This run uses the ASAP7 PDK with modified .lib files. The gates' delay, capacitance and power values were changed, so the results differ from those of the original ASAP7. The other PDK files (.lef, .gds, wire RC) are unchanged.

$ cat src/rtl/mesh_sched_pkg.sv
`default_nettype none
// ============================================================================
// Package : mesh_sched_pkg
// Brief   : Shared types, constants and the round-robin scan helper for the
//           mesh terminal pop scheduler.
// Rev     : 1.0  initial release
// ============================================================================
package mesh_sched_pkg;

    // Width of the optional statistics counters.
    localparam int STAT_W = 32;

    // Largest terminal count the scan helper handles. The request vector is
    // zero-padded to this width, so scanning to the top and wrapping gives the
    // same answer as wrapping at the real terminal count.
    localparam int RR_MAXN = 64;

    typedef enum logic [1:0] {
        S_IDLE = 2'd0,
        S_POP  = 2'd1,
        S_WAIT = 2'd2
    } sched_state_t;

    // Index of the first set bit scanning ptr, ptr+1, ... with wrap; -1 if none.
    function automatic int rr_first(input logic [RR_MAXN-1:0] pend, input int ptr);
        int res;
        int idx;
        res = -1;
        // Walk the scan order backwards so the earliest hit overwrites later ones.
        for (int k = RR_MAXN - 1; k >= 0; k--) begin
            idx = (ptr + k) % RR_MAXN;
            if (pend[idx]) begin
                res = idx;
            end
        end
        return res;
    endfunction

endpackage : mesh_sched_pkg
`default_nettype wire

$ cat src/rtl/mesh_term_pop_scheduler_if.sv
`default_nettype none
// ============================================================================
// Interface : mesh_term_pop_scheduler_if
// Brief     : Terminal-side (pndng/data_out/pop) and sink-side (valid/ready)
//             signals of the mesh terminal pop scheduler.
//             Optional counters appear when MESH_SCHED_STATS_EN is defined.
// Rev       : 1.0  initial release
// ============================================================================
interface mesh_term_pop_scheduler_if
    import mesh_sched_pkg::*;
#(
    parameter int NTERM   = 16,
    parameter int pckg_sz = 40,
    parameter int IDW     = 4
) ();

    logic [NTERM-1:0]              pndng;
    logic [NTERM-1:0][pckg_sz-1:0] data_out;
    logic [NTERM-1:0]              pop;
    logic                          out_valid;
    logic                          out_ready;
    logic [pckg_sz-1:0]            out_data;
    logic [IDW-1:0]                out_src;
    logic                          busy;
`ifdef MESH_SCHED_STATS_EN
    logic [STAT_W-1:0]             stat_pops;
    logic [STAT_W-1:0]             stat_stall;

    modport master (
        input  pndng, data_out, out_ready,
        output pop, out_valid, out_data, out_src, busy, stat_pops, stat_stall
    );
    modport slave (
        output pndng, data_out, out_ready,
        input  pop, out_valid, out_data, out_src, busy, stat_pops, stat_stall
    );
`else
    modport master (
        input  pndng, data_out, out_ready,
        output pop, out_valid, out_data, out_src, busy
    );
    modport slave (
        output pndng, data_out, out_ready,
        input  pop, out_valid, out_data, out_src, busy
    );
`endif

endinterface : mesh_term_pop_scheduler_if
`default_nettype wire

$ cat src/rtl/mesh_rr_picker.sv
`default_nettype none
// ============================================================================
// Module : mesh_rr_picker
// Brief  : Combinational round-robin picker: first requester at or after ptr,
//          wrapping past the last terminal.
// Rev    : 1.0  initial release
// ============================================================================
module mesh_rr_picker
    import mesh_sched_pkg::*;
#(
    parameter int NTERM = 16,
    parameter int IDW   = 4
) (
    input  logic [NTERM-1:0] req,
    input  logic [IDW-1:0]   ptr,
    output logic             gnt_vld,
    output logic [IDW-1:0]   gnt_idx
);

    logic [RR_MAXN-1:0] req_ext;
    int                 scan_hit;

    // Pad the request vector and run the wrapping scan from ptr.
    always_comb begin
        req_ext              = '0;
        req_ext[NTERM-1:0]   = req;
        scan_hit             = rr_first(req_ext, int'(ptr));
        gnt_vld              = |req;
        gnt_idx              = (scan_hit < 0) ? '0 : IDW'(scan_hit);
    end

endmodule : mesh_rr_picker
`default_nettype wire

$ cat src/rtl/mesh_term_pop_scheduler.sv
`default_nettype none
// ============================================================================
// Module : mesh_term_pop_scheduler
// Brief  : Drains the mesh edge terminals into one tagged stream. Round-robin
//          grant, one registered pop pulse per grant, then a dead cycle so the
//          terminal's show-ahead head can settle.
//          Define MESH_SCHED_STATS_EN to add grant / stall counters.
// Rev    : 1.0  initial release
// ============================================================================
module mesh_term_pop_scheduler
    import mesh_sched_pkg::*;
#(
    parameter int ROWS    = 4,
    parameter int COLUMS  = 4,
    parameter int pckg_sz = 40
) (
    input  logic                          clk,
    input  logic                          reset,
    mesh_term_pop_scheduler_if.master     bus
);

    localparam int NTERM = ROWS * 2 + COLUMS * 2;
    localparam int IDW   = $clog2(NTERM);

    sched_state_t       state_q, state_d;
    logic [IDW-1:0]     rr_ptr_q, rr_ptr_d;
    logic [NTERM-1:0]   pop_q, pop_d;
    logic               out_valid_q, out_valid_d;
    logic [pckg_sz-1:0] out_data_q, out_data_d;
    logic [IDW-1:0]     out_src_q, out_src_d;

    logic               gnt_vld;
    logic [IDW-1:0]     gnt_idx;
    logic               grant;
    logic               accept;

    mesh_rr_picker #(
        .NTERM (NTERM),
        .IDW   (IDW)
    ) u_picker (
        .req     (bus.pndng),
        .ptr     (rr_ptr_q),
        .gnt_vld (gnt_vld),
        .gnt_idx (gnt_idx)
    );

    // Next-state: grant in IDLE, then POP, then the settle cycle; output register alongside.
    always_comb begin
        state_d     = state_q;
        rr_ptr_d    = rr_ptr_q;
        pop_d       = '0;
        out_valid_d = out_valid_q;
        out_data_d  = out_data_q;
        out_src_d   = out_src_q;
        accept      = out_valid_q & bus.out_ready;
        grant       = (state_q == S_IDLE) & gnt_vld & (~out_valid_q | bus.out_ready);

        if (accept) begin
            out_valid_d = 1'b0;
        end

        case (state_q)
            S_IDLE: begin
                // A capture overrides the accept-clear so back-to-back packets have no bubble.
                if (grant) begin
                    out_valid_d    = 1'b1;
                    out_data_d     = bus.data_out[gnt_idx];
                    out_src_d      = gnt_idx;
                    pop_d[gnt_idx] = 1'b1;
                    rr_ptr_d       = (gnt_idx == IDW'(NTERM - 1)) ? '0 : gnt_idx + 1'b1;
                    state_d        = S_POP;
                end
            end
            S_POP:   state_d = S_WAIT;
            S_WAIT:  state_d = S_IDLE;
            default: state_d = S_IDLE;
        endcase
    end

    // State and output registers; reset takes effect immediately, dropping any held packet.
    always_ff @(posedge clk or posedge reset) begin
        if (reset) begin
            state_q     <= S_IDLE;
            rr_ptr_q    <= '0;
            pop_q       <= '0;
            out_valid_q <= 1'b0;
            out_data_q  <= '0;
            out_src_q   <= '0;
        end else begin
            state_q     <= state_d;
            rr_ptr_q    <= rr_ptr_d;
            pop_q       <= pop_d;
            out_valid_q <= out_valid_d;
            out_data_q  <= out_data_d;
            out_src_q   <= out_src_d;
        end
    end

    assign bus.pop       = pop_q;
    assign bus.out_valid = out_valid_q;
    assign bus.out_data  = out_data_q;
    assign bus.out_src   = out_src_q;
    assign bus.busy      = (state_q != S_IDLE);

`ifdef MESH_SCHED_STATS_EN
    logic [STAT_W-1:0] stat_pops_q, stat_pops_d;
    logic [STAT_W-1:0] stat_stall_q, stat_stall_d;

    // Saturating counters: grants, and cycles where work waits behind a stalled sink.
    always_comb begin
        stat_pops_d  = stat_pops_q;
        stat_stall_d = stat_stall_q;
        if (grant && (stat_pops_q != '1)) begin
            stat_pops_d = stat_pops_q + 1'b1;
        end
        if ((|bus.pndng) && out_valid_q && !bus.out_ready && (stat_stall_q != '1)) begin
            stat_stall_d = stat_stall_q + 1'b1;
        end
    end

    // Counter registers.
    always_ff @(posedge clk or posedge reset) begin
        if (reset) begin
            stat_pops_q  <= '0;
            stat_stall_q <= '0;
        end else begin
            stat_pops_q  <= stat_pops_d;
            stat_stall_q <= stat_stall_d;
        end
    end

    assign bus.stat_pops  = stat_pops_q;
    assign bus.stat_stall = stat_stall_q;
`endif

    // The granted terminal must keep its packet pending while it is being popped.
    a_pndng_held_in_pop: assert property (@(posedge clk) disable iff (reset)
        (state_q == S_POP) |-> bus.pndng[out_src_q]);

    // Never more than one terminal popped in a cycle.
    a_pop_onehot: assert property (@(posedge clk) disable iff (reset)
        $onehot0(pop_q));

endmodule : mesh_term_pop_scheduler
`default_nettype wire

$ cat src/flat_wrapper.sv
// flat-port wrapper written by rule: the top's interface ports become plain ports
module mesh_term_pop_scheduler_flat import mesh_sched_pkg::*;
#(
    parameter int ROWS    = 4,
    parameter int COLUMS  = 4,
    parameter int pckg_sz = 40
)
  (clk, reset, bus_pndng, bus_data_out, bus_out_ready, bus_pop, bus_out_valid, bus_out_data, bus_out_src, bus_busy);
  mesh_term_pop_scheduler_if #(.NTERM((16)), .pckg_sz(pckg_sz), .IDW((4))) bus_i ();
  input  logic clk;
  input  logic reset;
  input wire logic [$bits(bus_i.pndng)-1:0] bus_pndng;
  input wire logic [$bits(bus_i.data_out)-1:0] bus_data_out;
  input wire logic [$bits(bus_i.out_ready)-1:0] bus_out_ready;
  output wire logic [$bits(bus_i.pop)-1:0] bus_pop;
  output wire logic [$bits(bus_i.out_valid)-1:0] bus_out_valid;
  output wire logic [$bits(bus_i.out_data)-1:0] bus_out_data;
  output wire logic [$bits(bus_i.out_src)-1:0] bus_out_src;
  output wire logic [$bits(bus_i.busy)-1:0] bus_busy;
  assign bus_i.pndng = bus_pndng;
  assign bus_i.data_out = bus_data_out;
  assign bus_i.out_ready = bus_out_ready;
  assign bus_pop = bus_i.pop;
  assign bus_out_valid = bus_i.out_valid;
  assign bus_out_data = bus_i.out_data;
  assign bus_out_src = bus_i.out_src;
  assign bus_busy = bus_i.busy;
  mesh_term_pop_scheduler #(.ROWS(ROWS), .COLUMS(COLUMS), .pckg_sz(pckg_sz)) u_core (.clk(clk), .reset(reset), .bus(bus_i));
endmodule
$ cat config.mk
export PLATFORM = asap7
export DESIGN_NAME = mesh_term_pop_scheduler_flat
export DESIGN_NICKNAME = d
export VERILOG_FILES = /design/src/rtl/mesh_sched_pkg.sv /design/src/rtl/mesh_term_pop_scheduler_if.sv /design/src/rtl/mesh_rr_picker.sv /design/src/rtl/mesh_term_pop_scheduler.sv /design/src/flat_wrapper.sv
export SDC_FILE = /design/constraint.sdc
export NUM_CORES = 1
export LEC_CHECK = 0
export BUFFER_PORTS_ARGS = -buffer_cell BUFx2_ASAP7_75t_R
export CAP_MARGIN = 20
export CORE_AREA = 0.8 0.8 24.1 24.3
export CORNER = TC
export DETAILED_ROUTE_END_ITERATION = 8
export DIE_AREA = 0 0 24.9 25.1
export GPL_ROUTABILITY_DRIVEN = 0
export GPL_TIMING_DRIVEN = 0
export PLACE_DENSITY = 0.66
export SLEW_MARGIN = 40
export SYNTH_ARGS = -nofsm -noshare
export SYNTH_HDL_FRONTEND = slang
export SYNTH_SLANG_ARGS = --single-unit
export TC_NLDM_LIB_FILES = /design/modified/asap7sc7p5t_AO_RVT_TT_nldm_211120.lib /design/modified/asap7sc7p5t_INVBUF_RVT_TT_nldm_220122.lib /design/modified/asap7sc7p5t_OA_RVT_TT_nldm_211120.lib /design/modified/asap7sc7p5t_SIMPLE_RVT_TT_nldm_211120.lib /design/modified/asap7sc7p5t_SEQ_RVT_TT_nldm_220123.lib
$ cat constraint.sdc
# times in ps, capacitances in fF
create_clock -name clk -period 710 [get_ports clk]
set_clock_uncertainty 20 [all_clocks]
set_input_delay 71 -clock clk [delete_from_list [all_inputs] [get_ports clk]]
set_output_delay 71 -clock clk [all_outputs]
set_load 2 [all_outputs]
$ cat asap7_excerpts/config.mk
# Some lines of asap7/config.mk
# A value set with ?= is a default, which the design's own settings replace.
export DONT_USE_CELLS          = *x1p*_ASAP7* *xp*_ASAP7*
export DONT_USE_CELLS          += SDF* ICG*
export IO_PLACER_H             ?= M4
export IO_PLACER_V             ?= M5
export MIN_ROUTING_LAYER       ?= M2
export MIN_CLK_ROUTING_LAYER   ?= M4
export MAX_ROUTING_LAYER       ?= M7
$ cat asap7_excerpts/tech.lef
# Some lines of asap7/lef/asap7_tech_1x_201209.lef
LAYER M2
  TYPE ROUTING ;
  DIRECTION HORIZONTAL ;
  WIDTH 0.018 ;
  PITCH 0.045 0.036 ;
END M2
LAYER M3
  TYPE ROUTING ;
  DIRECTION VERTICAL ;
  PITCH 0.036 ;
  WIDTH 0.018 ;
END M3
LAYER M4
  TYPE ROUTING ;
  DIRECTION HORIZONTAL ;
  PITCH 0.048 ;
  WIDTH 0.024 ;
END M4
LAYER M5
  TYPE ROUTING ;
  DIRECTION VERTICAL ;
  PITCH 0.048 ;
  WIDTH 0.024 ;
END M5
LAYER M6
  TYPE ROUTING ;
  DIRECTION HORIZONTAL ;
  PITCH 0.064 ;
  WIDTH 0.032 ;
END M6
LAYER M7
  TYPE ROUTING ;
  DIRECTION VERTICAL ;
  PITCH 0.064 ;
  WIDTH 0.032 ;
  TYPE ROUTING ;
  DIRECTION VERTICAL ;
END M7
# Some lines of asap7/lef/asap7sc7p5t_28_R_1x_220121a.lef
SITE asap7sc7p5t
  CLASS CORE ;
  SIZE 0.054 BY 0.270 ;
END asap7sc7p5t
$ cat asap7_excerpts/setRC.tcl
# Some lines of asap7/setRC.tcl
# kohm/um and fF/um, for estimates until the routed wires are extracted.
set_layer_rc -layer M2 -resistance 4.62311E-02 -capacitance 1.84542E-01
set_layer_rc -layer M3 -resistance 3.63251E-02 -capacitance 1.53955E-01
set_layer_rc -layer M4 -resistance 2.03083E-02 -capacitance 1.89434E-01
set_layer_rc -layer M5 -resistance 1.93005E-02 -capacitance 1.71593E-01
set_layer_rc -layer M6 -resistance 1.18619E-02 -capacitance 1.76146E-01
set_layer_rc -layer M7 -resistance 1.25311E-02 -capacitance 1.47030E-01
set_wire_rc -signal -resistance 3.23151E-02 -capacitance 1.73323E-01
set_wire_rc -clock -resistance 5.13971E-02 -capacitance 1.44549E-01
$ cat asap7_excerpts/modified/cells.lib
/* modified .lib (not the original values) */
/* Excerpt of the modified library that the flow read. It holds, for a selection of cell families,
   the type with the most instances after synthesis of run 1. Some cells of the worst setup path
   after synthesis of run 1 are included. Delay tables are given for some arcs of that path, cut to
   the rows and columns near its slews and loads. Where several tables fit an arc's edges, the
   slowest sets its delay; tables that set no delay on this path are left out. The other tables are
   samples, cut to their first index points. All files have the units and conditions of the first.
   Other cells, attributes and tables are omitted. */
/* /design/modified/asap7sc7p5t_AO_RVT_TT_nldm_211120.lib (modified) */
library (asap7sc7p5t_AO_RVT_TT_nldm_211120) {
  delay_model : table_lookup;
  capacitive_load_unit (1,ff);
  leakage_power_unit : "1pW";
  time_unit : "1ps";
  voltage_unit : "1V";
  input_threshold_pct_fall : 50;
  input_threshold_pct_rise : 50;
  nom_voltage : 0.7;
  output_threshold_pct_fall : 50;
  output_threshold_pct_rise : 50;
  slew_lower_threshold_pct_fall : 10;
  slew_lower_threshold_pct_rise : 10;
  slew_upper_threshold_pct_fall : 90;
  slew_upper_threshold_pct_rise : 90;
  lu_table_template (delay_template_7x7_x1) {
    variable_1 : input_net_transition;
    variable_2 : total_output_net_capacitance;
  }
  power_lut_template (power_template_7x7_x1) {
    variable_1 : input_transition_time;
    variable_2 : total_output_net_capacitance;
  }
  cell (AO221x1_ASAP7_75t_R) {
    area : 0.1458;
    leakage_power () {
      value : 112.588;
    }
    pin (Y) {
      direction : output;
      function : "(A1 * A2) + (B1 * B2) + (C)";
      max_capacitance : 46.08;
      internal_power () {
        related_pin : "C";
        when : "(!A1 * !A2 * !B1 * !B2)";
        rise_power (power_template_7x7_x1) {
          index_1 ("5, 10, 20");
          index_2 ("0.72, 1.44, 2.88");
          values ( \
            "0.114868, 0.119487, 0.123823", \
            "0.112108, 0.116529, 0.12117", \
            "0.10674, 0.109879, 0.113423" \
          );
        }
      }
    }
    pin (A1) {
      direction : input;
      capacitance : 0.462472;
    }
    pin (A2) {
      direction : input;
      capacitance : 0.428854;
    }
    pin (B1) {
      direction : input;
      capacitance : 0.507479;
    }
    pin (B2) {
      direction : input;
      capacitance : 0.475255;
    }
    pin (C) {
      direction : input;
      capacitance : 0.472025;
    }
  }
  cell (AO32x1_ASAP7_75t_R) {
    area : 0.11664;
    pin (Y) {
      direction : output;
      function : "(A1 * A2 * A3) + (B1 * B2)";
      max_capacitance : 46.08;
      timing () {
        related_pin : "A3";
        timing_sense : positive_unate;
        timing_type : combinational;
        when : "(A1 * A2 * B1 * !B2)";
        cell_fall (delay_template_7x7_x1) {
          index_1 ("5, 10");
          index_2 ("0.72, 1.44");
          values ( \
            "28.3552, 31.6335", \
            "29.6915, 32.958" \
          );
        }
      }
    }
    pin (A1) {
      direction : input;
      capacitance : 0.492351;
    }
    pin (A2) {
      direction : input;
      capacitance : 0.408535;
    }
    pin (A3) {
      direction : input;
      capacitance : 0.45602;
    }
    pin (B1) {
      direction : input;
      capacitance : 0.43419;
    }
    pin (B2) {
      direction : input;
      capacitance : 0.39311;
    }
  }
}
/* /design/modified/asap7sc7p5t_INVBUF_RVT_TT_nldm_220122.lib (modified) */
library (asap7sc7p5t_INVBUF_RVT_TT_nldm_211120) {
  lu_table_template (delay_template_7x7_x1) {
    variable_1 : input_net_transition;
    variable_2 : total_output_net_capacitance;
  }
  cell (BUFx2_ASAP7_75t_R) {
    area : 0.0729;
    leakage_power () {
      value : 122.783;
    }
    pin (Y) {
      direction : output;
      function : "A";
      max_capacitance : 92.16;
      timing () {
        related_pin : "A";
        timing_sense : positive_unate;
        timing_type : combinational;
        cell_fall (delay_template_7x7_x1) {
          index_1 ("5, 10, 20");
          index_2 ("1.44, 2.88, 5.76");
          values ( \
            "12.9283, 15.0624, 18.7463", \
            "14.108, 16.2573, 19.9417", \
            "16.684, 18.7734, 22.4108" \
          );
        }
      }
    }
    pin (A) {
      direction : input;
      capacitance : 0.390024;
    }
  }
  cell (INVx1_ASAP7_75t_R) {
    area : 0.04374;
    leakage_power () {
      value : 69.576;
    }
    pin (Y) {
      direction : output;
      function : "!A";
      max_capacitance : 46.08;
      timing () {
        related_pin : "A";
        timing_sense : negative_unate;
        timing_type : combinational;
        cell_rise (delay_template_7x7_x1) {
          index_1 ("5, 10");
          index_2 ("0.72, 1.44");
          values ( \
            "4.62779, 6.59364", \
            "5.82857, 7.78265" \
          );
        }
      }
    }
    pin (A) {
      direction : input;
      capacitance : 0.446348;
    }
  }
}
/* /design/modified/asap7sc7p5t_OA_RVT_TT_nldm_211120.lib (modified) */
library (asap7sc7p5t_OA_RVT_TT_nldm_211120) {
  lu_table_template (delay_template_7x7_x1) {
    variable_1 : input_net_transition;
    variable_2 : total_output_net_capacitance;
  }
  cell (OA211x2_ASAP7_75t_R) {
    area : 0.11664;
    pin (Y) {
      direction : output;
      function : "(A1 * B * C) + (A2 * B * C)";
      max_capacitance : 92.16;
      timing () {
        related_pin : "B";
        timing_sense : positive_unate;
        timing_type : combinational;
        when : "(A1 * A2 * C)";
        cell_fall (delay_template_7x7_x1) {
          index_1 ("5, 10, 20");
          index_2 ("1.44, 2.88");
          values ( \
            "19.6504, 21.8955", \
            "20.6278, 22.8917", \
            "22.476, 24.729" \
          );
        }
      }
    }
    pin (A1) {
      direction : input;
      capacitance : 0.390474;
    }
    pin (A2) {
      direction : input;
      capacitance : 0.413526;
    }
    pin (B) {
      direction : input;
      capacitance : 0.31505;
    }
    pin (C) {
      direction : input;
      capacitance : 0.323563;
    }
  }
  cell (OA21x2_ASAP7_75t_R) {
    area : 0.10206;
    leakage_power () {
      value : 293.406;
    }
    pin (Y) {
      direction : output;
      function : "(A1 * B) + (A2 * B)";
      max_capacitance : 92.16;
    }
    pin (A1) {
      direction : input;
      capacitance : 0.443747;
    }
    pin (A2) {
      direction : input;
      capacitance : 0.467913;
    }
    pin (B) {
      direction : input;
      capacitance : 0.458123;
    }
  }
}
/* /design/modified/asap7sc7p5t_SIMPLE_RVT_TT_nldm_211120.lib (modified) */
library (asap7sc7p5t_SIMPLE_RVT_TT_nldm_211120) {
  lu_table_template (delay_template_7x7_x1) {
    variable_1 : input_net_transition;
    variable_2 : total_output_net_capacitance;
  }
  power_lut_template (power_template_7x7_x1) {
    variable_1 : input_transition_time;
    variable_2 : total_output_net_capacitance;
  }
  cell (AND2x2_ASAP7_75t_R) {
    area : 0.08748;
    leakage_power () {
      value : 194.722;
    }
    pin (Y) {
      direction : output;
      function : "(A * B)";
      max_capacitance : 92.16;
      timing () {
        related_pin : "A";
        timing_sense : positive_unate;
        timing_type : combinational;
        cell_rise (delay_template_7x7_x1) {
          index_1 ("5, 10");
          index_2 ("1.44, 2.88");
          values ( \
            "10.9881, 13.0143", \
            "11.673, 13.6931" \
          );
        }
      }
      internal_power () {
        related_pin : "B";
        rise_power (power_template_7x7_x1) {
          index_1 ("5, 10, 20");
          index_2 ("1.44, 2.88");
          values ( \
            "0.161089, 0.168382", \
            "0.157978, 0.165191", \
            "0.152373, 0.156559" \
          );
        }
      }
    }
    pin (A) {
      direction : input;
      capacitance : 0.347995;
    }
    pin (B) {
      direction : input;
      capacitance : 0.378952;
    }
  }
  cell (NAND2x1_ASAP7_75t_R) {
    area : 0.08748;
    leakage_power () {
      value : 95.7973;
    }
    pin (Y) {
      direction : output;
      function : "(!A) + (!B)";
      max_capacitance : 46.08;
      timing () {
        related_pin : "B";
        timing_sense : negative_unate;
        timing_type : combinational;
        cell_fall (delay_template_7x7_x1) {
          index_1 ("5, 10");
          index_2 ("0.72, 1.44");
          values ( \
            "4.76128, 6.32163", \
            "5.94492, 7.50038" \
          );
        }
      }
    }
    pin (A) {
      direction : input;
      capacitance : 0.960478;
    }
    pin (B) {
      direction : input;
      capacitance : 0.960621;
    }
  }
  cell (NOR2x1_ASAP7_75t_R) {
    area : 0.08748;
    leakage_power () {
      value : 128.018;
    }
    pin (Y) {
      direction : output;
      function : "(!A * !B)";
      max_capacitance : 46.08;
    }
    pin (A) {
      direction : input;
      capacitance : 0.851156;
    }
    pin (B) {
      direction : input;
      capacitance : 0.864603;
    }
  }
  cell (NOR3x1_ASAP7_75t_R) {
    area : 0.16038;
    pin (Y) {
      direction : output;
      function : "(!A * !B * !C)";
      max_capacitance : 46.08;
      timing () {
        related_pin : "A";
        timing_sense : negative_unate;
        timing_type : combinational;
        cell_fall (delay_template_7x7_x1) {
          index_1 ("40, 80");
          index_2 ("1.44, 2.88");
          values ( \
            "20.6217, 26.9624", \
            "27.4298, 35.8946" \
          );
        }
      }
    }
    pin (A) {
      direction : input;
      capacitance : 1.11846;
    }
    pin (B) {
      direction : input;
      capacitance : 1.08648;
    }
    pin (C) {
      direction : input;
      capacitance : 1.04992;
    }
  }
  cell (OR3x1_ASAP7_75t_R) {
    area : 0.08748;
    leakage_power () {
      value : 114.592;
    }
    pin (Y) {
      direction : output;
      function : "(A) + (B) + (C)";
      max_capacitance : 46.08;
    }
    pin (A) {
      direction : input;
      capacitance : 0.591509;
    }
    pin (B) {
      direction : input;
      capacitance : 0.553062;
    }
    pin (C) {
      direction : input;
      capacitance : 0.553348;
    }
  }
  cell (OR3x2_ASAP7_75t_R) {
    area : 0.10206;
    pin (Y) {
      direction : output;
      function : "(A) + (B) + (C)";
      max_capacitance : 92.16;
      timing () {
        related_pin : "C";
        timing_sense : positive_unate;
        timing_type : combinational;
        cell_fall (delay_template_7x7_x1) {
          index_1 ("10, 20");
          index_2 ("1.44, 2.88");
          values ( \
            "23.8764, 26.6129", \
            "25.2065, 27.9501" \
          );
        }
      }
    }
    pin (A) {
      direction : input;
      capacitance : 0.59146;
    }
    pin (B) {
      direction : input;
      capacitance : 0.551112;
    }
    pin (C) {
      direction : input;
      capacitance : 0.58047;
    }
  }
  cell (TIEHIx1_ASAP7_75t_R) {
    area : 0.04374;
    leakage_power () {
      value : 1.06097;
    }
    pin (H) {
      direction : output;
      function : "1";
    }
  }
  cell (XNOR2x2_ASAP7_75t_R) {
    area : 0.16038;
    leakage_power () {
      value : 229.441;
    }
    pin (Y) {
      direction : output;
      function : "(A * B) + (!A * !B)";
      max_capacitance : 92.16;
      timing () {
        related_pin : "A";
        timing_sense : positive_unate;
        timing_type : combinational;
        when : "B";
        cell_rise (delay_template_7x7_x1) {
          index_1 ("5, 10");
          index_2 ("1.44, 2.88, 5.76");
          values ( \
            "13.6299, 15.9301, 19.8804", \
            "14.3485, 16.6485, 20.5995" \
          );
        }
      }
    }
    pin (A) {
      direction : input;
      capacitance : 0.680859;
    }
    pin (B) {
      direction : input;
      capacitance : 0.658244;
    }
  }
}
/* /design/modified/asap7sc7p5t_SEQ_RVT_TT_nldm_220123.lib (modified) */
library (asap7sc7p5t_SEQ_RVT_TT_nldm_220123) {
  lu_table_template (delay_template_7x7) {
    variable_1 : input_net_transition;
    variable_2 : total_output_net_capacitance;
  }
  power_lut_template (passive_power_template_7x1) {
    variable_1 : input_transition_time;
  }
  cell (DFFASRHQNx1_ASAP7_75t_R) {
    area : 0.37908;
    leakage_power () {
      value : 496.315;
    }
    pin (QN) {
      direction : output;
      function : "IQN";
      max_capacitance : 46.08;
      timing () {
        related_pin : "CLK";
        timing_sense : non_unate;
        timing_type : rising_edge;
        cell_rise (delay_template_7x7) {
          index_1 ("5, 10");
          index_2 ("0.72, 1.44, 2.88");
          values ( \
            "33.8488, 37.2719, 42.9011", \
            "34.9871, 38.4091, 44.0421" \
          );
        }
      }
    }
    pin (CLK) {
      direction : input;
      capacitance : 0.337916;
      internal_power () {
        when : "(!D * !RESETN * !SETN * !QN)";
        rise_power (passive_power_template_7x1) {
          index_1 ("5, 10");
          values ( \
            "0.293715, 0.290519" \
          );
        }
      }
    }
    pin (D) {
      direction : input;
      capacitance : 0.410026;
    }
    pin (RESETN) {
      direction : input;
      capacitance : 0.540047;
    }
    pin (SETN) {
      direction : input;
      capacitance : 0.787999;
    }
    ff (IQN,IQNN) {
      clear : "!SETN";
      clocked_on : "CLK";
      next_state : "!D";
      preset : "!RESETN";
    }
  }
}
The following results are with the modified .lib, not the original.
[The excerpt's cells in the synthesized netlist of run 1]
Cells by type
  AND2x2: number 293, total area 25.632 um^2
  BUFx2: number 193, total area 14.070 um^2
  INVx1: number 185, total area 8.092 um^2
  OA21x2: number 115, total area 11.737 um^2
  AO221x1: number 109, total area 15.892 um^2
  OA211x2: number 107, total area 12.480 um^2
  OR3x1: number 80, total area 6.998 um^2
  DFFASRHQNx1: number 67, total area 25.398 um^2
  NAND2x1: number 61, total area 5.336 um^2
  AO32x1: number 27, total area 3.149 um^2
  NOR2x1: number 19, total area 1.662 um^2
  XNOR2x2: number 9, total area 1.443 um^2
  NOR3x1: number 3, total area 0.481 um^2
  OR3x2: number 2, total area 0.204 um^2
  TIEHIx1: number 1, total area 0.044 um^2
  types not in the excerpt (27): number 552, total area 67.083 um^2
  all cells: number 1823, total area 199.702 um^2

[Slew, load and delay along the worst setup path after synthesis of run 1]
No wires, ideal clock.
Launch
  kind: input port to flip-flop
  input arrival: 71.0 ps
Arcs
  NAND2x1: timing arc B->Y, edge in and out rise->fall, slew at the input 0.0 ps, fanout 2, load 0.62 fF, arc delay 3.4 ps
  OA211x2: timing arc B->Y, edge in and out fall->fall, slew at the input 5.6 ps, fanout 1, load 0.39 fF, arc delay 18.1 ps
  BUFx2: timing arc A->Y, edge in and out fall->fall, slew at the input 6.7 ps, fanout 5, load 3.36 fF, arc delay 16.1 ps
  OR3x2: timing arc C->Y, edge in and out fall->fall, slew at the input 11.1 ps, fanout 3, load 2.39 fF, arc delay 25.8 ps
  AOI211x1: timing arc A2->Y, edge in and out fall->rise, slew at the input 11.8 ps, fanout 4, load 3.42 fF, arc delay 29.2 ps
  NOR3x1: timing arc A->Y, edge in and out rise->fall, slew at the input 50.2 ps, fanout 4, load 1.75 fF, arc delay 23.8 ps
  AO21x1: timing arc A1->Y, edge in and out fall->fall, slew at the input 24.9 ps, fanout 1, load 0.71 fF, arc delay 24.4 ps
  OA31x2: timing arc A2->Y, edge in and out fall->fall, slew at the input 9.6 ps, fanout 1, load 0.56 fF, arc delay 12.8 ps
  AO21x1: timing arc A2->Y, edge in and out fall->fall, slew at the input 5.8 ps, fanout 1, load 0.54 fF, arc delay 17.4 ps
  AO21x1: timing arc A1->Y, edge in and out fall->fall, slew at the input 8.3 ps, fanout 1, load 0.51 fF, arc delay 18.8 ps
  AO221x1: timing arc B1->Y, edge in and out fall->fall, slew at the input 8.1 ps, fanout 1, load 0.46 fF, arc delay 25.1 ps
  BUFx3: timing arc A->Y, edge in and out fall->fall, slew at the input 9.9 ps, fanout 6, load 3.06 fF, arc delay 14.5 ps
  AO21x1: timing arc A2->Y, edge in and out fall->fall, slew at the input 8.2 ps, fanout 5, load 2.01 fF, arc delay 23.6 ps
  BUFx3: timing arc A->Y, edge in and out fall->fall, slew at the input 17.2 ps, fanout 10, load 3.97 fF, arc delay 17.2 ps
  BUFx2: timing arc A->Y, edge in and out fall->fall, slew at the input 9.6 ps, fanout 10, load 3.96 fF, arc delay 17.5 ps
  BUFx3: timing arc A->Y, edge in and out fall->fall, slew at the input 12.5 ps, fanout 10, load 3.91 fF, arc delay 16.0 ps
  AO32x1: timing arc A3->Y, edge in and out fall->fall, slew at the input 9.5 ps, fanout 1, load 0.56 fF, arc delay 28.8 ps
  AO21x1: timing arc B->Y, edge in and out fall->fall, slew at the input 10.3 ps, fanout 1, load 0.72 fF, arc delay 21.0 ps
  OA221x2: timing arc B2->Y, edge in and out fall->fall, slew at the input 9.4 ps, fanout 1, load 0.44 fF, arc delay 17.0 ps
  OA22x2: timing arc B2->Y, edge in and out fall->fall, slew at the input 5.8 ps, fanout 1, load 0.41 fF, arc delay 13.2 ps
End of the path
  arrival: 454.9 ps
  required time: 685.2 ps
  setup slack: 230.3 ps

The following results are with the modified .lib, not the original.
==> flow_summary.ini, run 1 <==
[status]
run_status = complete, no violations

[logic_synthesis]
synth_ff_type = DFFASRHQNx1
synth-seq-cells = 67
ys_async_sr_fraction_pct = 100.0
ys_types = 42
seq_area_frac_synth_pct = 12.72
yosysWarnings = 1
synthCells = 1823
syn-cell-area_um2 = 199.7
syn_avg_cell_area_um2 = 0.1095

[floorplan]
fp.dieH_um = 25.10
start_util_pct = 36.53
pin_count = 721
core_area_um2 = 546.7
die_w_um = 24.90
rows = 87
dieArea_um2 = 625.0

[routing]
drc = 0
via_count = 24167
wl_per_cell_um = 3.770
drt_wl_total_mm = 10.56
viasPerCell = 8.631
first_iter_violations = 708
dr.pass1.iters = 5
antenna_left = 0

[worst_setup_path]
path_max_fanout = 10
criticalPathCategory = flop to flop
crit_path_end_kind = flop
worstSetupStartpointType = flop
cp.required_ps = 714
worstPathArrival_ps = 568

[cts]
post-cts-setup-buffers = 0
clkLatencyLatePin_ps = 35
htreeDepth = 3
clockBufferDepth = 2
cts_sinks = 67
cts_tree = done
cts_made_buffers = 9
cts_repair_resize_count = 0
ctsHoldBuffers = 0
cts.clk_slew.worst_paths_ps = 10
cts-root-buf = BUFx8

[timing]
setup_viol_count_final = 0
slew-limit-headroom_pct = 74.02
finalHoldViolCount = 0
max_freq_ghz = 1.774
finalCriticalPeriod_ps = 563.6
drv_slew = 0
fin_crit_sh_pct = 79.38
worst_slew_pin_slew_ps = 83.14
rsz0062_at_grt = false
setup_tns_ps = 0

[global_route]
use_m3_pct = 36.30
grt.total_usage_pct = 19.27
top_usage_layer = M2
gr-usage-m4_pct = 9.471
grt_pass1_vias = 21230
grt_max_degree = 34
grt_pass1_wl_mm = 14.19
grtUsagem2_pct = 41.34
grt_overflow = 0

[job]
max-cap-violations = 0

[finish]
layout-drive-gt1-share_pct = 61.35
nFillCells = 3172
syn_to_final_growth_pct = 31.89
design_area_um2 = 263.4
layout.nets = 3281
antenna-diode-count = 0

[placed_design]
io_buffers = 720
hpwl_mm = 8.870
placed_area_um2 = 260.8

[min_path]
hold_class = flop to flop
-- state kept, by name, summed over array words and instances (netlist names) --
| signal | flops |
|---|---|
| u_core.rr_ptr_q | 4 |
| u_core.bus.pop | 16 |
| u_core.bus.out_data | 40 |
| u_core.bus.out_valid | 1 |
| u_core.state_q | 2 |
| u_core.bus.out_src | 4 |
-- per-layer routing --
layer / wire, µm / share of wire [%] / up-vias
M4: 1862 / 18 / 632
M2: 3380 / 32 / 12395
M5: 714 / 6.8 / 2
M1: - / - / 8210
M3: 4598 / 44 / 2928
M6: 0 / 0 / 0
M7: 0 / 0 / -
-- final cells by class --
| class | instances | area, µm² | area share (%) |
|---|---|---|---|
| plain buffers | 202 | 14.94 | 5.674 |
| clock buffers | 15 | 2.581 | 0.9798 |
| flip-flops and latches | 67 | 25.40 | 9.643 |
| tie cells | 67 | 2.931 | 1.113 |
| repair buffers | 722 | 53.13 | 20.17 |
| well taps | 174 | 5.074 | 1.926 |
| multi-input cells | 1368 | 151.2 | 57.41 |
| inverters | 185 | 8.106 | 3.078 |
-- cells by family (layout without fill, tap and decap cells) --
family | after synthesis | count (layout) | synth area share, %
xor gates and xnor gates | 11 | 11 | 0.8834
AOI/OAI and AO/OA | 655 | 655 | 43.47
other | 1 | 67 | 0.02190
buffers and inverters | 387 | 1124 | 11.54
and+or+nand+nor | 702 | 702 | 31.37
DFF | 67 | 67 | 12.72
-- cells in the mapped netlist (all sizes together) (7+ instances only) --
master / number / area share (%)
AO22: 12 / 0.79
AO221: 109 / 8.0
BUF: 202 / 7.5
OA221: 9 / 1.1
AND2: 294 / 13
AO33: 9 / 0.66
AOI211: 7 / 0.61
NOR2: 19 / 0.83
NAND2: 61 / 2.7
INV: 185 / 4.1
OR4: 39 / 2.0
OR2: 18 / 0.79
AO21: 106 / 4.6
AND4: 9 / 0.46
OA211: 107 / 6.2
OA33: 10 / 0.73
AO32: 27 / 1.6
XNOR2: 9 / 0.72
OR3: 82 / 3.6
AO211: 59 / 6.9
OAI21: 24 / 1.4
OA22: 17 / 1.2
DFFASRHQN: 67 / 13
OA31: 15 / 1.6
AOI21: 19 / 1.1
OA21: 115 / 5.9
AND3: 172 / 7.5
-- stage by stage --
stage / instances / utilization, % / hold slack [ps] / setup WS (ps)
CTS: 2800 / 48.18 / 22.24 / 163.6
global route: 2800 / 48.18 / 22.83 / 144.2
detailed placement: 2785 / 47.71 / 22.29 / 146.9
finish: 2800 / 48.18 / 22.27 / 146.4
floorplan: 1889 / - / 20.04 / 230.3
global placement: 2783 / 47.59 / 21.56 / 144.9
-- cells in the final DEF, fill, tap and decap left out, types with 80 or more instances in the layout --
cell / Yosys / routed
OR3x1: 80 / 80
OA21x2: 115 / 115
BUFx2: 193 / 914
AND3x1: 172 / 172
INVx1: 185 / 184
OA211x2: 107 / 107
AO221x1: 109 / 109
AO21x1: 106 / 106
AND2x2: 293 / 293
-- final timing paths --
check                                             start                       to  slack [ps]  cells after the start
worst max-delay path                 u_core.rr_ptr_q[1]  u_core.bus.out_data[10]         146                     19
worst min-delay path            u_core.bus.out_data[37]  u_core.bus.out_data[37]          22                      2
worst max register to register       u_core.rr_ptr_q[1]  u_core.bus.out_data[10]         146                     19
worst min register to register  u_core.bus.out_data[37]  u_core.bus.out_data[37]          22                      2
max in group asynchronous                         reset  u_core.bus.out_data[20]         582                      4
min in group asynchronous                         reset  u_core.bus.out_data[17]          24                      2
-- critical path: stages (launching register included) --
cell,delay (ps)
DFFASRHQNx1,43
BUFx4f,18
BUFx3,19
OAI21x1,20
NAND2x1,24
OR3x1,26
AO221x1,42
OA211x2,26
AND4x1,11
OAI21x1,4
AO21x1,17
AO32x1,28
AO211x2,28
AOI221x1,41
OA21x2,28
NOR2x1,41
BUFx2,38
BUFx2,29
AO31x2,24
OA31x2,14
Power of run 1 is left out: the tool's default activity adds up to more than one toggle a clock period on the data nets, which glitch-free logic cannot reach.
==> inputs of run 2 (changes only) <==
==> constraint.sdc (replaced) <==
# times in ps, capacitances in fF
create_clock -name clk -period 560 [get_ports clk]
set_clock_uncertainty 20 [all_clocks]
set_input_delay 56 -clock clk [delete_from_list [all_inputs] [get_ports clk]]
set_output_delay 56 -clock clk [all_outputs]
set_load 2 [all_outputs]
The following results are with the modified .lib, not the original.
==> flow_summary.ini, run 2 (synthesized netlist as in run 1, its figures left out) <==
[timing]
drv_slew = 0
setup_tns_ps = 0
fin_crit_sh_pct = 99.42
finalCriticalPeriod_ps = 556.8
slew-limit-headroom_pct = 73.45
worst_slew_pin_slew_ps = 84.97
whs_ps = 8.892
max_freq_ghz = 1.796
rsz0062_at_grt = false
setup_viol_count_final = 0
finalHoldViolCount = 0
setup_slack_ps = 3.227

[finish]
layout-drive-gt1-share_pct = 61.45
largest_register_ffs = 40
antenna-diode-count = 0
syn_to_final_growth_pct = 32.04
layout.nets = 3283
layout_common_cells = BUFx2 (914), AND2x2 (293), INVx1 (184)
design_area_um2 = 263.7
final_common_cell = BUFx2

[worst_setup_path]
worstSetupStartpointType = flop
r2r-start = u_core.rr_ptr_q[0]
cp.required_ps = 564
endpoint = u_core.bus.out_data[6]
worstPathArrival_ps = 560
regToRegEndpoint = u_core.bus.out_data[6]
criticalPathCategory = flop to flop
reg2regPathDepth = 19
path_max_fanout = 10
startpoint = u_core.rr_ptr_q[0]
crit_path_end_kind = flop
rrSetupSlack_ps = 3

[routing]
drc = 0
antenna_left = 0
via_count = 24317
wl_per_cell_um = 3.773
dr.pass1.iters = 4
wl_m3_mm = 4.601
wl_m4_mm = 1.891
viasPerCell = 8.678
drt_wl_total_mm = 10.57
first_iter_violations = 644
wl_m2_mm = 3.357

[min_path]
hold_class = primary input to asynchronous set/reset pin

[status]
run_status = complete, no violations

[cts]
cts.clk_slew.worst_paths_ps = 10
clockBufferDepth = 2
cts_sinks = 67
ctsHoldBuffers = 0
htreeDepth = 3
cts_made_buffers = 9
cts_tree = done
clkLatencyLatePin_ps = 35
cts-root-buf = BUFx8

[global_route]
grt_overflow = 0
grt_pass1_wl_mm = 14.19
grt_max_degree = 34
grt.total_usage_pct = 19.27
grt_pass1_vias = 21230

[placed_design]
hpwl_mm = 8.870
placed_area_um2 = 260.8
io_buffers = 720
dp_worst_setup_slack_ps = 11.89

[floorplan]
core_area_um2 = 546.7
die_w_um = 24.90
start_util_pct = 36.53
pin_count = 721
fp.dieH_um = 25.10
dieArea_um2 = 625.0
rows = 87

[job]
max-cap-violations = 0
-- run 2: cell count changes in the layout (fill, tap and decap cells not counted), sizes merged --
cell | previous run | this run
BUF | 939 | 941
-- run 2: how the worst min path moves through the flow --
stage                                    to  slack [ps]  cells after the start
floorplan                 u_core.state_q[1]          20                      1
global placement          u_core.state_q[1]          22                      1
detailed placement        u_core.state_q[1]          22                      1
CTS                 u_core.bus.out_data[17]           9                      2
global route        u_core.bus.out_data[17]           8                      2
finish              u_core.bus.out_data[17]           9                      2
-- run 2: layout make-up --
class                      instances  area [µm²]
multi-input combinational       1368       151.3
tap                              174       5.074
timing repair buffer             724       53.30
sequential                        67       25.40
fill                            3171       283.0
clock buffer                      15       2.581
tie                               67       2.931
buffer                           202       14.94
inverter                         185       8.106
-- run 2: per-layer routing --
| metal | track usage [%] | vias to the layer above | part of all wire, % |
|---|---|---|---|
| M1 | - | 8214 | - |
| M2 | 41.34 | 12482 | 32 |
| M3 | 36.30 | 2993 | 44 |
| M4 | 9.471 | 626 | 18 |
| M5 | 7.604 | 2 | 6.8 |
| M6 | 0 | 0 | 0 |
| M7 | 0 | - | 0 |
-- run 2: repair_timing --
item | 4_1_cts | 5_1_grt
gates resized for setup | 0 | 2
setup buffers | 0 | 2
endpoints found under the setup margin | 0 | 10
-- run 2: critical path, cell delays in order, from the launching register on --
cell and delay [ps]:
DFFASRHQNx1 46, BUFx3 21, OR3x1 18, BUFx2 23, AND2x2 20, OR3x1 22, AO221x1 42, OA211x2 26
AND4x1 11, OAI21x1 4, AO21x1 17, AO32x1 28, AO211x2 28, AOI221x1 42, OR2x2 28, NOR2x1 40
BUFx2 35, BUFx2 28, AO21x1 21, OA31x2 14
-- run 2: through the flow --
stage	instances	util [%]
after floorplan	1889	-
after CTS	2800	48.18
final	2802	48.23
after detailed placement	2785	47.71
after global routing	2802	48.23
after global placement	2783	47.59
Power of run 2 is left out for the same reason.
==> inputs of run 3 (changes only) <==
--- a/config.mk
+++ b/config.mk
@@ -13,7 +13,7 @@
 export DIE_AREA = 0 0 24.9 25.1
 export GPL_ROUTABILITY_DRIVEN = 0
 export GPL_TIMING_DRIVEN = 0
-export PLACE_DENSITY = 0.66
+export PLACE_DENSITY = 0.65
 export SLEW_MARGIN = 40
 export SYNTH_ARGS = -nofsm -noshare
 export SYNTH_HDL_FRONTEND = slang
The following results are with the modified .lib, not the original.
==> flow_summary.ini, run 3 (synthesized netlist as in run 1, its figures left out) <==
[floorplan]
core_area_um2 = 546.7
rows = 87
dieArea_um2 = 625.0
fp.dieH_um = 25.10
start_util_pct = 36.53
pin_count = 721
die_w_um = 24.90

[timing]
setup_viol_count_final = 1
setup_slack_ps = -0.5865
slew-limit-headroom_pct = 72.91
rsz0062_at_grt = false
finalCriticalPeriod_ps = 560.6
worst_slew_pin_slew_ps = 86.68
finalHoldViolCount = 0
fin_crit_sh_pct = 100.1
drv_slew = 0
max_freq_ghz = 1.784

[finish]
nFillCells = 3215
largest_register_ffs = 40
layout-drive-gt1-share_pct = 61.45
syn_to_final_growth_pct = 32.06
layout.nets = 3282
final_common_cell = BUFx2
fin_util_pct = 48.24
antenna-diode-count = 0
layout_common_cells = BUFx2 (913), AND2x2 (293), INVx1 (184)

[status]
run_status = finished with violations
violations = negative setup slack

[worst_setup_path]
path_max_fanout = 10
crit_path_end_kind = flop
slowest_stage = DFFASRHQNx1
cp.required_ps = 563
reg2regPathDepth = 19
slowest_delay_ps = 47
critPathMostFrequentCell = BUFx2
criticalPathCategory = flop to flop
rrSetupSlack_ps = -0.6
worstPathArrival_ps = 564
worstSetupStartpointType = flop
cp_cell_sequence = BUFx3 -> OR3x1 -> BUFx2 -> AND2x2 -> OR3x1 -> AO221x1 -> OA211x2 -> AND4x1 -> OAI21x1 -> AO21x1 -> AO32x1 -> AO211x2 -> AOI221x1 -> OR2x2 -> NOR2x1 -> BUFx2 -> BUFx2 -> AO21x1 -> OA31x2

[routing]
drc = 0
via_count = 24221
dr.pass1.iters = 5
wl_m4_mm = 2.040
viasPerCell = 8.644
first_iter_violations = 723
drt_wl_total_mm = 10.58
antenna_left = 0
wl_m3_mm = 4.546
wl_per_cell_um = 3.775
wl_m2_mm = 3.216

[cts]
cts_tree = done
clockBufferDepth = 2
cts_sinks = 67
cts-root-buf = BUFx8
post-cts-setup-buffers = 0
cts_made_buffers = 9
cts.clk_slew.worst_paths_ps = 11
clkLatencyLatePin_ps = 36
htreeDepth = 3

[placed_design]
io_buffers = 720
hpwl_mm = 8.882

[global_route]
grt_pass1_wl_mm = 14.26
grt_overflow = 0
grt.total_usage_pct = 19.36
grt_pass1_vias = 21330
grt_max_degree = 68

[min_path]
hold_class = primary input to asynchronous set/reset pin

[job]
max-cap-violations = 0
==> run 3: cell type report <==
cell class | instances | area [µm²] | area share (%)
Buffer | 202 | 14.96 | 5.672
Clock buffer | 11 | 1.983 | 0.7519
Clock inverter | 5 | 0.7290 | 0.2764
Inverter | 185 | 8.106 | 3.074
Multi-Input combinational cell | 1368 | 151.3 | 57.39
Sequential cell | 67 | 25.40 | 9.631
Tap cell | 174 | 5.074 | 1.924
Tie cell | 67 | 2.931 | 1.111
Timing Repair Buffer | 723 | 53.20 | 20.17
==> run 3: final timing paths <==
check	startpoint	to
hold reg to reg	u_core.bus.out_data[37]	u_core.bus.out_data[37]
setup reg to reg	u_core.rr_ptr_q[0]	u_core.bus.out_data[6]
setup / recovery	u_core.rr_ptr_q[0]	u_core.bus.out_data[6]
max in group asynchronous	reset	u_core.bus.out_data[7]
hold / removal	reset	u_core.bus.out_data[17]
min in group clk	u_core.bus.out_data[37]	u_core.bus.out_data[37]
==> run 3: worst max-delay path: cells and delay by family, from the launching register on <==
kind                   cells  cell delay, ps
flip-flops                 1              47
buffers and inverters      4             108
AO/OA/AOI/OAI              9             224
AND/OR/NAND/NOR            6             138
==> run 3: timing repair <==
action                                  in CTS  in global routing
gates resized for setup                      0                  3
endpoints found under the setup margin       0                  6
endpoints found under the hold margin        0                  3
hold buffers                                 0                  1
==> run 3: metal layers <==
layer | vias to the layer above | global-route usage [%]
M6 | 4 | 0.08183
M7 | - | 0
M4 | 621 | 10.55
M5 | 16 | 8.140
M1 | 8213 | -
M3 | 3032 | 36.21
M2 | 12335 | 40.36
==> run 3: metrics by stage <==
| stage | cells | setup TNS, ps | area, µm² | setup slack [ps] | hold WS [ps] |
|---|---|---|---|---|---|
| final | 2802 | -0.5865 | 263.7 | -0.5865 | 12.72 |
| after global routing | 2802 | 0 | 263.7 | 1.634 | 11.06 |
| after CTS | 2799 | 0 | 262.9 | 13.77 | 22.36 |
| after detailed placement | 2783 | 0 | 260.2 | 9.594 | 22.26 |
| after global placement | 2783 | 0 | 260.2 | 11.98 | 21.90 |
| after floorplan | 1889 | 0 | 202.6 | 95.27 | 20.04 |
Power of run 3 is left out for the same reason.
